[src/rtl/legv8_bus_ctrl.sv]
// legv8_bus_ctrl: N-source bus enable decode with sequenced memory cycles.
// Optional bus-timeout fault enabled by defining LEGV8_BUS_TIMEOUT_EN.
module legv8_bus_ctrl #(
   parameter int N_DATA      = 4,
   parameter int N_ADDR      = 2,
   parameter int WAIT_STATES = 1,
   parameter int TIMEOUT     = 16,
   localparam int DSW = (N_DATA > 1) ? $clog2(N_DATA) : 1,
   localparam int ASW = (N_ADDR > 1) ? $clog2(N_ADDR) : 1,
   localparam int TW  = $clog2(TIMEOUT + 1)
) (
   input  logic              clock,
   input  logic              reset,
   input  logic              req,
   input  logic [DSW-1:0]    ds_sel,
   input  logic [ASW-1:0]    as_sel,
   input  logic              mw,
   input  logic [1:0]        size,
   input  logic              mem_ready,
   input  logic              fault_clr,
   output logic [N_DATA-1:0] data_en,
   output logic [N_ADDR-1:0] addr_en,
   output logic              mem_cs,
   output logic              mem_we,
   output logic [1:0]        mem_size,
   output logic              stall,
   output logic              done,
   output logic              fault
);

`ifdef LEGV8_BUS_TIMEOUT_EN
   typedef enum logic [1:0] {S_IDLE, S_ACCESS, S_FAULT} state_t;
`else
   typedef enum logic [1:0] {S_IDLE, S_ACCESS} state_t;
`endif

   localparam logic [DSW-1:0] LAST = DSW'(N_DATA - 1);

   state_t         state_q, state_d;
   logic [DSW-1:0] ds_q, ds_d;
   logic [ASW-1:0] as_q, as_d;
   logic           mw_q, mw_d;
   logic [1:0]     size_q, size_d;
   logic [3:0]     wait_q, wait_d;
`ifdef LEGV8_BUS_TIMEOUT_EN
   logic [TW-1:0]  to_q, to_d;
`else
   logic           unused_fault_clr;
   assign unused_fault_clr = fault_clr & (TIMEOUT > WAIT_STATES) & (TW > 0);
`endif

   logic           mem_op;
   logic           d_on, a_on;
   logic [DSW-1:0] d_sel;
   logic [ASW-1:0] a_sel;

   assign mem_op   = mw | (ds_sel == LAST);
   assign mem_size = size_q;

   // State, captured control word and counters
   always_ff @(posedge clock or negedge reset) begin
      if (!reset) begin
         state_q <= S_IDLE;
         ds_q    <= '0;
         as_q    <= '0;
         mw_q    <= 1'b0;
         size_q  <= 2'b00;
         wait_q  <= 4'd0;
`ifdef LEGV8_BUS_TIMEOUT_EN
         to_q    <= '0;
`endif
      end else begin
         state_q <= state_d;
         ds_q    <= ds_d;
         as_q    <= as_d;
         mw_q    <= mw_d;
         size_q  <= size_d;
         wait_q  <= wait_d;
`ifdef LEGV8_BUS_TIMEOUT_EN
         to_q    <= to_d;
`endif
      end
   end

   // Next state, capture, counters and bus/handshake outputs
   always_comb begin
      state_d = state_q;
      ds_d    = ds_q;
      as_d    = as_q;
      mw_d    = mw_q;
      size_d  = size_q;
      wait_d  = wait_q;
`ifdef LEGV8_BUS_TIMEOUT_EN
      to_d    = to_q;
`endif
      d_on    = 1'b0;
      a_on    = 1'b0;
      d_sel   = ds_sel;
      a_sel   = as_sel;
      mem_cs  = 1'b0;
      mem_we  = 1'b0;
      stall   = 1'b0;
      done    = 1'b0;
      fault   = 1'b0;
      unique case (state_q)
         S_IDLE: begin
            if (req && mem_op) begin
               stall   = 1'b1;
               state_d = S_ACCESS;
               ds_d    = ds_sel;
               as_d    = as_sel;
               mw_d    = mw;
               size_d  = size;
               wait_d  = 4'(WAIT_STATES);
`ifdef LEGV8_BUS_TIMEOUT_EN
               to_d    = '0;
`endif
            end else if (req) begin
               d_on = 1'b1;
               a_on = 1'b1;
               done = 1'b1;
            end
         end
         S_ACCESS: begin
            a_on   = 1'b1;
            a_sel  = as_q;
            mem_cs = 1'b1;
            mem_we = mw_q;
            if (mw_q) begin
               d_on  = (ds_q != LAST);
               d_sel = ds_q;
            end else begin
               d_on  = 1'b1;
               d_sel = LAST;
            end
            if (wait_q != 4'd0) wait_d = wait_q - 4'd1;
`ifdef LEGV8_BUS_TIMEOUT_EN
            to_d = to_q + 1'b1;
`endif
            if (wait_q == 4'd0 && mem_ready) begin
               done    = 1'b1;
               state_d = S_IDLE;
            end else begin
               stall = 1'b1;
`ifdef LEGV8_BUS_TIMEOUT_EN
               if (to_q == TW'(TIMEOUT - 1)) state_d = S_FAULT;
`endif
            end
         end
`ifdef LEGV8_BUS_TIMEOUT_EN
         S_FAULT: begin
            fault = 1'b1;
            if (fault_clr) state_d = S_IDLE;
         end
`endif
         default: state_d = S_IDLE;
      endcase
      if (!reset) begin
         d_on   = 1'b0;
         a_on   = 1'b0;
         mem_cs = 1'b0;
         mem_we = 1'b0;
         stall  = 1'b0;
         done   = 1'b0;
         fault  = 1'b0;
      end
   end

   // One-hot decode; out-of-range selects light nothing
   always_comb begin
      data_en = '0;
      addr_en = '0;
      for (int i = 0; i < N_DATA; i++)
         data_en[i] = d_on && (d_sel == DSW'(i));
      for (int i = 0; i < N_ADDR; i++)
         addr_en[i] = a_on && (a_sel == ASW'(i));
   end

endmodule

[config.mk]
export PLATFORM = ihp-sg13g2
export DESIGN_NAME = legv8_bus_ctrl
export DESIGN_NICKNAME = d
export VERILOG_FILES = /design/src/rtl/legv8_bus_ctrl.sv
export SDC_FILE = /design/constraint.sdc
export NUM_CORES = 1
export LEC_CHECK = 0
export ABC_AREA = 0
export BUFFER_PORTS_ARGS = -buffer_cell sg13g2_buf_2
export CORE_AREA = 18 18 81 84
export CTS_CLUSTER_SIZE = 7
export DETAILED_ROUTE_END_ITERATION = 12
export DIE_AREA = 0 0 99 102
export HOLD_SLACK_MARGIN = 0.15
export PLACE_DENSITY = 0.55
export SETUP_SLACK_MARGIN = 0.3
export SYNTH_ARGS = -nofsm -noshare
export SYNTH_HDL_FRONTEND = slang
export SYNTH_SLANG_ARGS = --single-unit
export TNS_END_PERCENT = 100
[constraint.sdc]
create_clock -name clock -period 1.1 [get_ports clock]
set_input_delay 0.165 -clock clock [delete_from_list [all_inputs] [get_ports clock]]
set_output_delay 0.165 -clock clock [all_outputs]
set_load 0.02 [all_outputs]
**Word level (Yosys, flattened, before mapping)**

Cells that the tools add are included.

- Equality and inequality tests: 9
- Bitwise logic cells: 2
- Reductions and logical operators: 16
- Add/subtract/negate cells: 1
- Multiplexer cells: 27

Operators by type and width:

| kind | count |
|---|---|
| $mux 1 | 15 |
| $logic_and 1x1->1 | 8 |
| $mux 2 | 4 |
| $mux 4 | 2 |
| $ne 2x2->1 const B | 4 |
| $pmux 1 s2 | 4 |
| $pmux 4 s2 | 1 |
| $eq 2x2->1 const B | 3 |
| $eq 2x1->1 const B | 2 |
| $logic_not 2->1 | 2 |
| $logic_not 4->1 | 1 |
| $pmux 2 s2 | 1 |
| $reduce_and 2->1 | 2 |
| $reduce_bool 4->1 | 1 |
| $sub 4x1->4 const B | 1 |
| $reduce_and 3->1 | 1 |
| $reduce_bool 2->1 | 1 |
| $not 1->1 | 1 |
| $or 1x1->1 | 1 |

- Logic and storage cells: 61
- Input bits: 11
- Output and inout port bits: 13
- Register bits after elaboration: 12

**Depth between registers and ports, before layout**

Gate-level depths: netlist of the first run.

- Word-level depth: 7
- Gate-level depth with buffers: 4
- Depth with buffers taken out: 3

**Least setup slack after synthesis of the first run**

No wires, ideal clock.

- Kind: flip-flop to output port
- Start: reg state_q[0]
- End: out data_en[0]
- Path slack: 120 ps
- Data arrival time: 815 ps
- Path buffers: 0
- Stages on the path, launching flop included: 4
- Required time: 935 ps
- Path through: dfrbpq_1 and2_1 nand2_1 a221oi_1

- Word-level cells in the longest chain between the ends: 4
- Elaborated cells on any way between the ends: 7
- Those cells by class: eq/ne (1); mux (3); reduce/logical (3)

RTL lines:

| what | RTL line | source |
|---|---|---|
| start, declared | 39 | `state_t state_q, state_d;` |
| start signal, assigned | 73 | `state_q <= state_d;` |
| $eq 2x1->1 / $logic_not 2->1 (equally long branches) | 105 | `unique case (state_q)` |
| $pmux 1 s2 / $mux 2 (equally long branches) | 105 |  |
| $mux 1 / $logic_not 2->1 (equally long branches) | 158, 174 |  |
| $logic_and 1x1->1 (*) | 174 | `data_en[i] = d_on && (d_sel == DSW'(i));` |
| end, declared | 21 | `output logic [N_DATA-1:0] data_en,` |

Mark *: on every way between the ends. The rest lies on a longest branch, timed or not.

**Worst setup path in the final report of the first run**

- Start: reg state_q[0]
- End: out data_en[2]

- Word-level cells in the longest chain between the ends: 4
- Elaborated cells on any way between the ends: 7
- Those cells by class: eq/ne (2); mux (3); reduce/logical (2)

RTL lines:

| what | RTL line |
|---|---|
| $eq 2x1->1 / $logic_not 2->1 (equally long branches) | 105 |
| $pmux 1 s2 / $mux 2 (equally long branches) | 105 |
| $mux 1 / $eq 2x2->1 (equally long branches) | 158, 174 |
| $logic_and 1x1->1 (*) | 174 |

Marks and branches as above.

==> metrics.txt, run 1 <==
# TYPE chip_impl_metric gauge
chip_impl_info{name="status",value="finished with violations"} 1
chip_impl_info{name="failed_checks",value="negative setup slack"} 1
chip_impl_info{name="kind_of_capture_point_of_the_worst_setup_path",value="output pin"} 1
chip_impl_metric{name="cts_buffers",unit=""} 3
chip_impl_metric{name="finalPower",unit="mW"} 1.75
chip_impl_metric{name="drv.max_cap_violation_count",unit=""} 0
chip_impl_metric{name="clk_transition_reported_paths",unit="ns"} 0.07
chip_impl_metric{name="finalNetCount",unit=""} 129
chip_impl_metric{name="final_cell_count_no_fill",unit=""} 117
chip_impl_metric{name="power.switching",unit="mW"} 0.513
chip_impl_metric{name="viasPerCell",unit=""} 5.54
chip_impl_metric{name="vdd.ir_drop.worst",unit="mV"} 5.86
chip_impl_metric{name="timing.max_slew.rel_slack",unit="%"} 91.2
chip_impl_metric{name="worst-r2r-cell-count",unit=""} 5
chip_impl_metric{name="floorplan.die.height",unit="microns"} 102
chip_impl_metric{name="wl_per_cell",unit="microns"} 22.4
chip_impl_info{name="synth.largest_area_cell",value="sg13g2_dfrbpq_1"} 1
chip_impl_metric{name="clock-skew-final",unit="ns"} 0.0121
chip_impl_metric{name="worstPathRequired",unit="ns"} 0.94
chip_impl_metric{name="cts_hold_buffers",unit=""} 0
chip_impl_metric{name="timing.hold.worst_path_depth",unit=""} 2
chip_impl_metric{name="clk-insertion-delay-late",unit="ns"} 0.17
chip_impl_metric{name="placed_area",unit="sq um"} 1430
chip_impl_metric{name="power.internal",unit="mW"} 1.24
chip_impl_info{name="worst_hold_path_type",value="in2reg"} 1
chip_impl_metric{name="drt_iter0_markers",unit=""} 19
chip_impl_metric{name="final_antenna_net_count",unit=""} 0
chip_impl_metric{name="grt_antenna_before_repair",unit=""} 0
chip_impl_info{name="timing.critical_path.from_type",value="register"} 1
chip_impl_metric{name="layout.cell_area.non_filler",unit="sq um"} 1720
chip_impl_metric{name="max_freq",unit="MHz"} 889
chip_impl_metric{name="floorplan.die_area",unit="sq um"} 10100
chip_impl_metric{name="metal3RoutedLength",unit="microns"} 1110
chip_impl_info{name="final_common_cell",value="sg13g2_buf_2"} 1
chip_impl_metric{name="rows",unit=""} 17
chip_impl_metric{name="number_of_global_route_vias_before_repair",unit=""} 682
chip_impl_metric{name="buffer_ports.inserted",unit=""} 21
chip_impl_info{name="synth_ff_type",value="sg13g2_dfrbpq_1"} 1
chip_impl_metric{name="drv_fanout",unit=""} 0
chip_impl_info{name="mostFrequentLayoutCells",value="sg13g2_buf_2, sg13g2_buf_1, sg13g2_dfrbpq_1"} 1
chip_impl_metric{name="pwr-share-comb",unit="%"} 45.3
chip_impl_metric{name="synth.yosys.warnings",unit=""} 1
chip_impl_info{name="critical_path.reg2reg.startpoint",value="state_q[0]"} 1
chip_impl_metric{name="initial_utilization",unit="%"} 30.4
chip_impl_metric{name="metal4WireLength",unit="microns"} 45
chip_impl_metric{name="power.static_leakage",unit="nW"} 156
chip_impl_metric{name="setup_tns",unit="ns"} -0.0433
chip_impl_metric{name="place_inst",unit=""} 99
chip_impl_metric{name="period_utilisation_layout",unit="%"} 102
chip_impl_metric{name="filler_cell_count",unit=""} 244
chip_impl_metric{name="num_vias",unit=""} 648
chip_impl_metric{name="die_w",unit="microns"} 99
chip_impl_info{name="crit_type",value="reg2out"} 1
chip_impl_metric{name="grt_start_max_net_pins",unit=""} 9
chip_impl_metric{name="gp_routability_congestion",unit=""} 0.504
chip_impl_metric{name="power-per-cell-area",unit="nW/um^2"} 1020
chip_impl_metric{name="drive_above_1_share",unit="%"} 37.6
chip_impl_metric{name="clk_sinks",unit=""} 11
chip_impl_metric{name="design.portCount",unit=""} 24
chip_impl_metric{name="critical_path_arrival",unit="ns"} 0.96
chip_impl_metric{name="yosysUniqueCellTypes",unit=""} 27
chip_impl_metric{name="core_area",unit="sq um"} 4010
chip_impl_info{name="netlist_top_cells_area",value="sg13g2_dfrbpq_1, sg13g2_mux2_1, sg13g2_o21ai_1"} 1
chip_impl_metric{name="area_delta_synth_final",unit="%"} 41.4
chip_impl_metric{name="metal2_length",unit="microns"} 1460
chip_impl_info{name="top_layer_used",value="Metal4"} 1
chip_impl_metric{name="diodes",unit=""} 0
chip_impl_metric{name="clock_tree.htree_level_count",unit=""} 1
chip_impl_metric{name="final-max-slew-violation-count",unit=""} 0
chip_impl_metric{name="switching_power_share_of_the_total",unit="%"} 29.2
chip_impl_metric{name="first_pass_grt_wire_length",unit="microns"} 4230
chip_impl_metric{name="routed_wirelength",unit="microns"} 2620
chip_impl_metric{name="mappedNetlistArea",unit="sq um"} 1220
chip_impl_info{name="worst_setup_path_endpoint",value="data_en[2]"} 1
chip_impl_metric{name="post-synth-top-area-fraction",unit="%"} 44.2
chip_impl_metric{name="synth_area_per_cell",unit="sq um"} 16.3
chip_impl_info{name="clock_tree.root_cell",value="sg13g2_buf_2"} 1
chip_impl_metric{name="power.share.clock",unit="%"} 8.1
chip_impl_info{name="regToRegEndpoint",value="as_q"} 1
chip_impl_metric{name="number_of_remaining_drc_errors",unit=""} 0
chip_impl_metric{name="worstMarginPinSlew",unit="ns"} 0.220
chip_impl_metric{name="detailedRoute.firstPassIterationCount",unit=""} 4
chip_impl_metric{name="seq_power_share",unit="%"} 46.7
chip_impl_info{name="rsz0062_at_grt",value="true"} 1
chip_impl_metric{name="timing.final.crit_period",unit="ns"} 1.12
chip_impl_metric{name="cts-root-to-sink-buffers",unit=""} 2
chip_impl_metric{name="cp_max_fo",unit=""} 7
chip_impl_metric{name="setup_violations",unit=""} 3
chip_impl_metric{name="grt.overflow.total",unit=""} 0
chip_impl_metric{name="synth-seq-area-share",unit="%"} 44.2
chip_impl_metric{name="final_critical_path_setup_slack",unit="ns"} -0.0244
chip_impl_metric{name="total_track_usage",unit="%"} 3.82
chip_impl_metric{name="detailed_place_hpwl",unit="microns"} 1910
chip_impl_info{name="tritoncts",value="done"} 1
chip_impl_metric{name="r2r_slack",unit="ns"} 0.20
chip_impl_metric{name="nWellTaps",unit=""} 0
chip_impl_metric{name="timing.final.hold_violations",unit=""} 0
chip_impl_metric{name="ys_ff_latch",unit=""} 11
chip_impl_metric{name="syn_nets",unit=""} 86
chip_impl_info{name="launch_point_of_the_critical_path",value="state_q[0]"} 1
chip_impl_metric{name="synthesis.instances",unit=""} 75
routing by layer:
layer	global-route usage, %	up-vias
Metal1	-	355
Metal2	9.54	285
Metal3	6.06	8
Metal4	0	0
Metal5	0	-
area by class of cell:
class / count / area, sq um / share of cell area (%)
clock buffers: 3 / 27.2 / 1.58
clock inverters: 1 / 5.44 / 0.316
inverters: 6 / 38.1 / 2.21
multi-input cells: 54 / 635 / 36.8
flip-flops and latches: 11 / 541 / 31.4
tie cells: 1 / 7.26 / 0.421
repair buffers: 41 / 470 / 27.3
worst min-delay path by stage:
stage                         start     endpoint  slack (ns)
after floorplan               reset         as_q        0.26
after global placement    wait_q[3]    wait_q[3]        0.30
after detailed placement  wait_q[3]    wait_q[3]        0.31
after CTS                   size[0]  mem_size[0]        0.19
after global routing        size[0]  mem_size[0]        0.18
final                       size[0]  mem_size[0]        0.19
metrics by stage:
step                hold WS [ns]  worst slack [ns]  utilization [%]
floorplan                  0.262             0.176                -
global placement           0.300            0.0887             35.7
detailed placement         0.307            0.0673             35.7
CTS                        0.186          0.000962             41.2
global route               0.177            -0.120             43.0
finish                     0.191           -0.0244             43.0
what timing repair did:
item	4_1_cts	5_1_grt
pin swaps	10	6
setup buffers	12	2
gates resized for setup	13	6
hold endpoints to repair	0	0
setup endpoints to repair	17	19
power by group through the flow:
stage                     clock [mW]  sequential (mW)  combinational (mW)
final                          0.142            0.819               0.794
after detailed placement           0            0.830               0.564
after global routing           0.165            0.835               0.861
after global placement             0            0.830               0.556
after CTS                      0.147            0.818               0.723
after floorplan                    0            0.822               0.410
kinds of logic after synthesis:
group	share of synthesized area [%]
other	0.595
AO/OA/AOI/OAI	14.4
flip-flops	44.2
multiplexers	10.4
AND/OR/NAND/NOR	24.4
buffers and inverters	5.95
worst max-delay path, stage by stage (launching register included):
cell and delay (ns):
sg13g2_dfrbpq_2 0.23, sg13g2_inv_4 0.03, sg13g2_nand4_1 0.08, sg13g2_buf_2 0.13, sg13g2_a221oi_1 0.17, sg13g2_buf_2 0.15
registers in the layout, indices dropped and copies added, names as in the netlist:
| signal | cells |
|---|---|
| as_q | 1 |
| state_q | 1 |
| ds_q | 2 |
| mem_size | 2 |
| mw_q | 1 |
| wait_q | 4 |
Yosys cell counts, types with 2 or more instances:
| cell | instances |
|---|---|
| sg13g2_dfrbpq_1 | 11 |
| sg13g2_mux2_1 | 7 |
| sg13g2_inv_1 | 6 |
| sg13g2_o21ai_1 | 5 |
| sg13g2_a21oi_1 | 4 |
| sg13g2_and2_1 | 4 |
| sg13g2_nand2_1 | 4 |
| sg13g2_a221oi_1 | 3 |
| sg13g2_nor2b_1 | 3 |
| sg13g2_nor3_1 | 3 |
| sg13g2_a21o_1 | 2 |
| sg13g2_nand2b_1 | 2 |
| sg13g2_nand3_1 | 2 |
| sg13g2_nand3b_1 | 2 |
| sg13g2_nand4_1 | 2 |
| sg13g2_nor2_1 | 2 |
| sg13g2_or2_1 | 2 |
| sg13g2_or2_2 | 2 |
Power figures use the tool's default switching activity.
==> run 2, diff against run 1 <==
--- a/config.mk
+++ b/config.mk
@@ -7,10 +7,10 @@
 export LEC_CHECK = 0
 export ABC_AREA = 0
 export BUFFER_PORTS_ARGS = -buffer_cell sg13g2_buf_2
-export CORE_AREA = 18 18 81 84
+export CORE_AREA = 24 24 87 90
 export CTS_CLUSTER_SIZE = 7
 export DETAILED_ROUTE_END_ITERATION = 12
-export DIE_AREA = 0 0 99 102
+export DIE_AREA = 0 0 111 114
 export HOLD_SLACK_MARGIN = 0.15
 export PLACE_DENSITY = 0.55
 export SETUP_SLACK_MARGIN = 0.3
==> metrics.txt, run 2 (synthesis results as in run 1) <==
# TYPE chip_impl_metric gauge
chip_impl_metric{name="total_track_usage",unit="%"} 3.22
chip_impl_metric{name="worst-r2r-cell-count",unit=""} 5
chip_impl_info{name="max_flop_register",value="wait_q"} 1
chip_impl_metric{name="buffer_ports.inserted",unit=""} 21
chip_impl_metric{name="routed_wirelength",unit="microns"} 2910
chip_impl_metric{name="power-per-cell-area",unit="nW/um^2"} 1030
chip_impl_metric{name="timing.final.crit_period",unit="ns"} 1.16
chip_impl_metric{name="finalPower",unit="mW"} 1.75
chip_impl_info{name="final_common_cell",value="sg13g2_buf_2"} 1
chip_impl_metric{name="floorplan.die.height",unit="microns"} 114
chip_impl_metric{name="wl_per_cell",unit="microns"} 24.9
chip_impl_metric{name="design.portCount",unit=""} 24
chip_impl_metric{name="drv.max_cap_violation_count",unit=""} 0
chip_impl_metric{name="metal3RoutedLength",unit="microns"} 1210
chip_impl_metric{name="core_area",unit="sq um"} 3800
chip_impl_metric{name="seq_power_share",unit="%"} 46.9
chip_impl_metric{name="number_of_global_route_vias_before_repair",unit=""} 664
chip_impl_metric{name="power.switching",unit="mW"} 0.516
chip_impl_info{name="clock_tree.root_cell",value="sg13g2_buf_2"} 1
chip_impl_metric{name="cts_buffers",unit=""} 3
chip_impl_metric{name="cts_hold_buffers",unit=""} 0
chip_impl_metric{name="power.static_leakage",unit="nW"} 141
chip_impl_info{name="tritoncts",value="done"} 1
chip_impl_metric{name="die_w",unit="microns"} 111
chip_impl_metric{name="timing.max_slew.rel_slack",unit="%"} 92.3
chip_impl_metric{name="drive_above_1_share",unit="%"} 36.8
chip_impl_info{name="timing.critical_path.from_type",value="register"} 1
chip_impl_info{name="worst_hold_path_type",value="in2async"} 1
chip_impl_metric{name="power.internal",unit="mW"} 1.23
chip_impl_metric{name="filler_cell_count",unit=""} 243
chip_impl_metric{name="detailedRoute.firstPassIterationCount",unit=""} 4
chip_impl_metric{name="final-max-slew-violation-count",unit=""} 0
chip_impl_metric{name="final_antenna_net_count",unit=""} 0
chip_impl_metric{name="clock-skew-final",unit="ns"} 0.0103
chip_impl_info{name="top_layer_used",value="Metal4"} 1
chip_impl_info{name="crit_type",value="reg2out"} 1
chip_impl_metric{name="clk_transition_reported_paths",unit="ns"} 0.08
chip_impl_metric{name="drv_fanout",unit=""} 0
chip_impl_metric{name="max_freq",unit="MHz"} 866
chip_impl_metric{name="grt_start_max_net_pins",unit=""} 8
chip_impl_metric{name="first_pass_grt_wire_length",unit="microns"} 4330
chip_impl_metric{name="area_delta_synth_final",unit="%"} 39.7
chip_impl_metric{name="rows",unit=""} 16
chip_impl_metric{name="pwr-share-comb",unit="%"} 44.7
chip_impl_metric{name="floorplan.die_area",unit="sq um"} 12700
chip_impl_metric{name="metal4WireLength",unit="microns"} 89
chip_impl_metric{name="largest_register_ff_count",unit=""} 4
chip_impl_metric{name="num_vias",unit=""} 662
chip_impl_info{name="failed_checks",value="negative setup slack"} 1
chip_impl_metric{name="nWellTaps",unit=""} 0
chip_impl_metric{name="worstPathRequired",unit="ns"} 0.94
chip_impl_metric{name="cp_max_fo",unit=""} 7
chip_impl_metric{name="metal2_length",unit="microns"} 1610
chip_impl_metric{name="viasPerCell",unit=""} 5.66
chip_impl_metric{name="gp_routability_congestion",unit=""} 0.508
chip_impl_metric{name="diodes",unit=""} 0
chip_impl_metric{name="hold-worst-slack",unit="ns"} 0.188
chip_impl_info{name="status",value="finished with violations"} 1
chip_impl_metric{name="power.share.clock",unit="%"} 8.4
chip_impl_metric{name="clock_tree.htree_level_count",unit=""} 1
chip_impl_metric{name="period_utilisation_layout",unit="%"} 105
chip_impl_info{name="kind_of_capture_point_of_the_worst_setup_path",value="output pin"} 1
chip_impl_metric{name="vdd.ir_drop.worst",unit="mV"} 4.64
chip_impl_metric{name="timing.final.hold_violations",unit=""} 0
chip_impl_metric{name="clk-insertion-delay-late",unit="ns"} 0.17
chip_impl_info{name="rsz0062_at_grt",value="true"} 1
chip_impl_metric{name="final_critical_path_setup_slack",unit="ns"} -0.0554
chip_impl_metric{name="cts-root-to-sink-buffers",unit=""} 2
chip_impl_metric{name="finalNetCount",unit=""} 129
chip_impl_info{name="launch_point_of_the_critical_path",value="state_q[0]"} 1
chip_impl_metric{name="setup_violations",unit=""} 6
chip_impl_metric{name="grt_antenna_before_repair",unit=""} 0
chip_impl_metric{name="drt_iter0_markers",unit=""} 39
chip_impl_metric{name="number_of_remaining_drc_errors",unit=""} 0
chip_impl_metric{name="clk_sinks",unit=""} 11
chip_impl_metric{name="initial_utilization",unit="%"} 32.1
chip_impl_metric{name="worstMarginPinSlew",unit="ns"} 0.194
chip_impl_info{name="critical_path.reg2reg.startpoint",value="state_q[0]"} 1
chip_impl_metric{name="critical_path_arrival",unit="ns"} 0.99
chip_impl_info{name="mostFrequentLayoutCells",value="sg13g2_buf_2, sg13g2_buf_1, sg13g2_dfrbpq_1"} 1
chip_impl_metric{name="grt.overflow.total",unit=""} 0
chip_impl_metric{name="switching_power_share_of_the_total",unit="%"} 29.5
chip_impl_metric{name="detailed_place_hpwl",unit="microns"} 2170
[run 2: cell count changes in the layout (fill, tap and decap cells not counted)]
cell and change:
sg13g2_inv_4 -1, sg13g2_dfrbpq_1 -1, sg13g2_buf_16 -1, sg13g2_buf_2 -1, sg13g2_inv_2 +1, sg13g2_a21oi_1 +2
sg13g2_buf_8 +2, sg13g2_a21oi_2 -2, sg13g2_dfrbpq_2 +1
[run 2: path summary, 6_finish.rpt]
path / end / slack (ns)
worst max-delay path: done / -0.06
worst min-delay path: as_q / 0.19
worst max register to register: mem_size[1] / 0.22
worst min register to register: wait_q[3] / 0.32
max in group asynchronous: wait_q[2] / 0.64
min in group clock: mem_size[0] / 0.19
[run 2: stage by stage]
stage	instance area, sq um	setup TNS, ns	setup WS [ns]	instances	utilization [%]
2_1_floorplan	1230	0	0.176	75	-
3_3_place_gp	1450	0	0.000355	100	38.2
3_5_place_dp	1450	0	0.0119	100	38.2
4_1_cts	1640	-0.104	-0.0351	111	43.1
5_1_grt	1700	-0.821	-0.140	117	44.8
6_report	1700	-0.212	-0.0554	117	44.8
[run 2: timing repair]
action / CTS / global route
gates resized for setup: 11 / 4
pin swaps: 9 / 7
setup buffers: 7 / 6
endpoints found under the setup margin: 16 / 17
[run 2: cell type report]
class	count	area (sq um)	area share, %
tie	1	7.26	0.426
clock inverter	1	5.44	0.319
sequential	11	543	31.8
clock buffer	3	27.2	1.60
inverter	6	34.5	2.02
timing repair buffer	41	463	27.2
multi-input combinational	54	624	36.6
[run 2: critical path: stages (launching register included)]
cell	delay [ns]
sg13g2_dfrbpq_2	0.23
sg13g2_buf_1	0.09
sg13g2_buf_8	0.08
sg13g2_nor2b_2	0.11
sg13g2_nand3_1	0.09
sg13g2_o21ai_1	0.10
sg13g2_buf_2	0.12
[run 2: power groups by stage]
stage / Combinational (mW) / Clock (mW) / Sequential [mW]
final: 0.781 / 0.146 / 0.819
after global routing: 0.848 / 0.170 / 0.835
after CTS: 0.715 / 0.155 / 0.819
after detailed placement: 0.589 / 0 / 0.830
after global placement: 0.579 / 0 / 0.824
after floorplan: 0.410 / 0 / 0.822
[run 2: layer usage]
metal	global-route usage (%)	vias up
Metal5	0	-
Metal3	4.86	16
Metal1	-	354
Metal2	8.52	292
Metal4	0	0
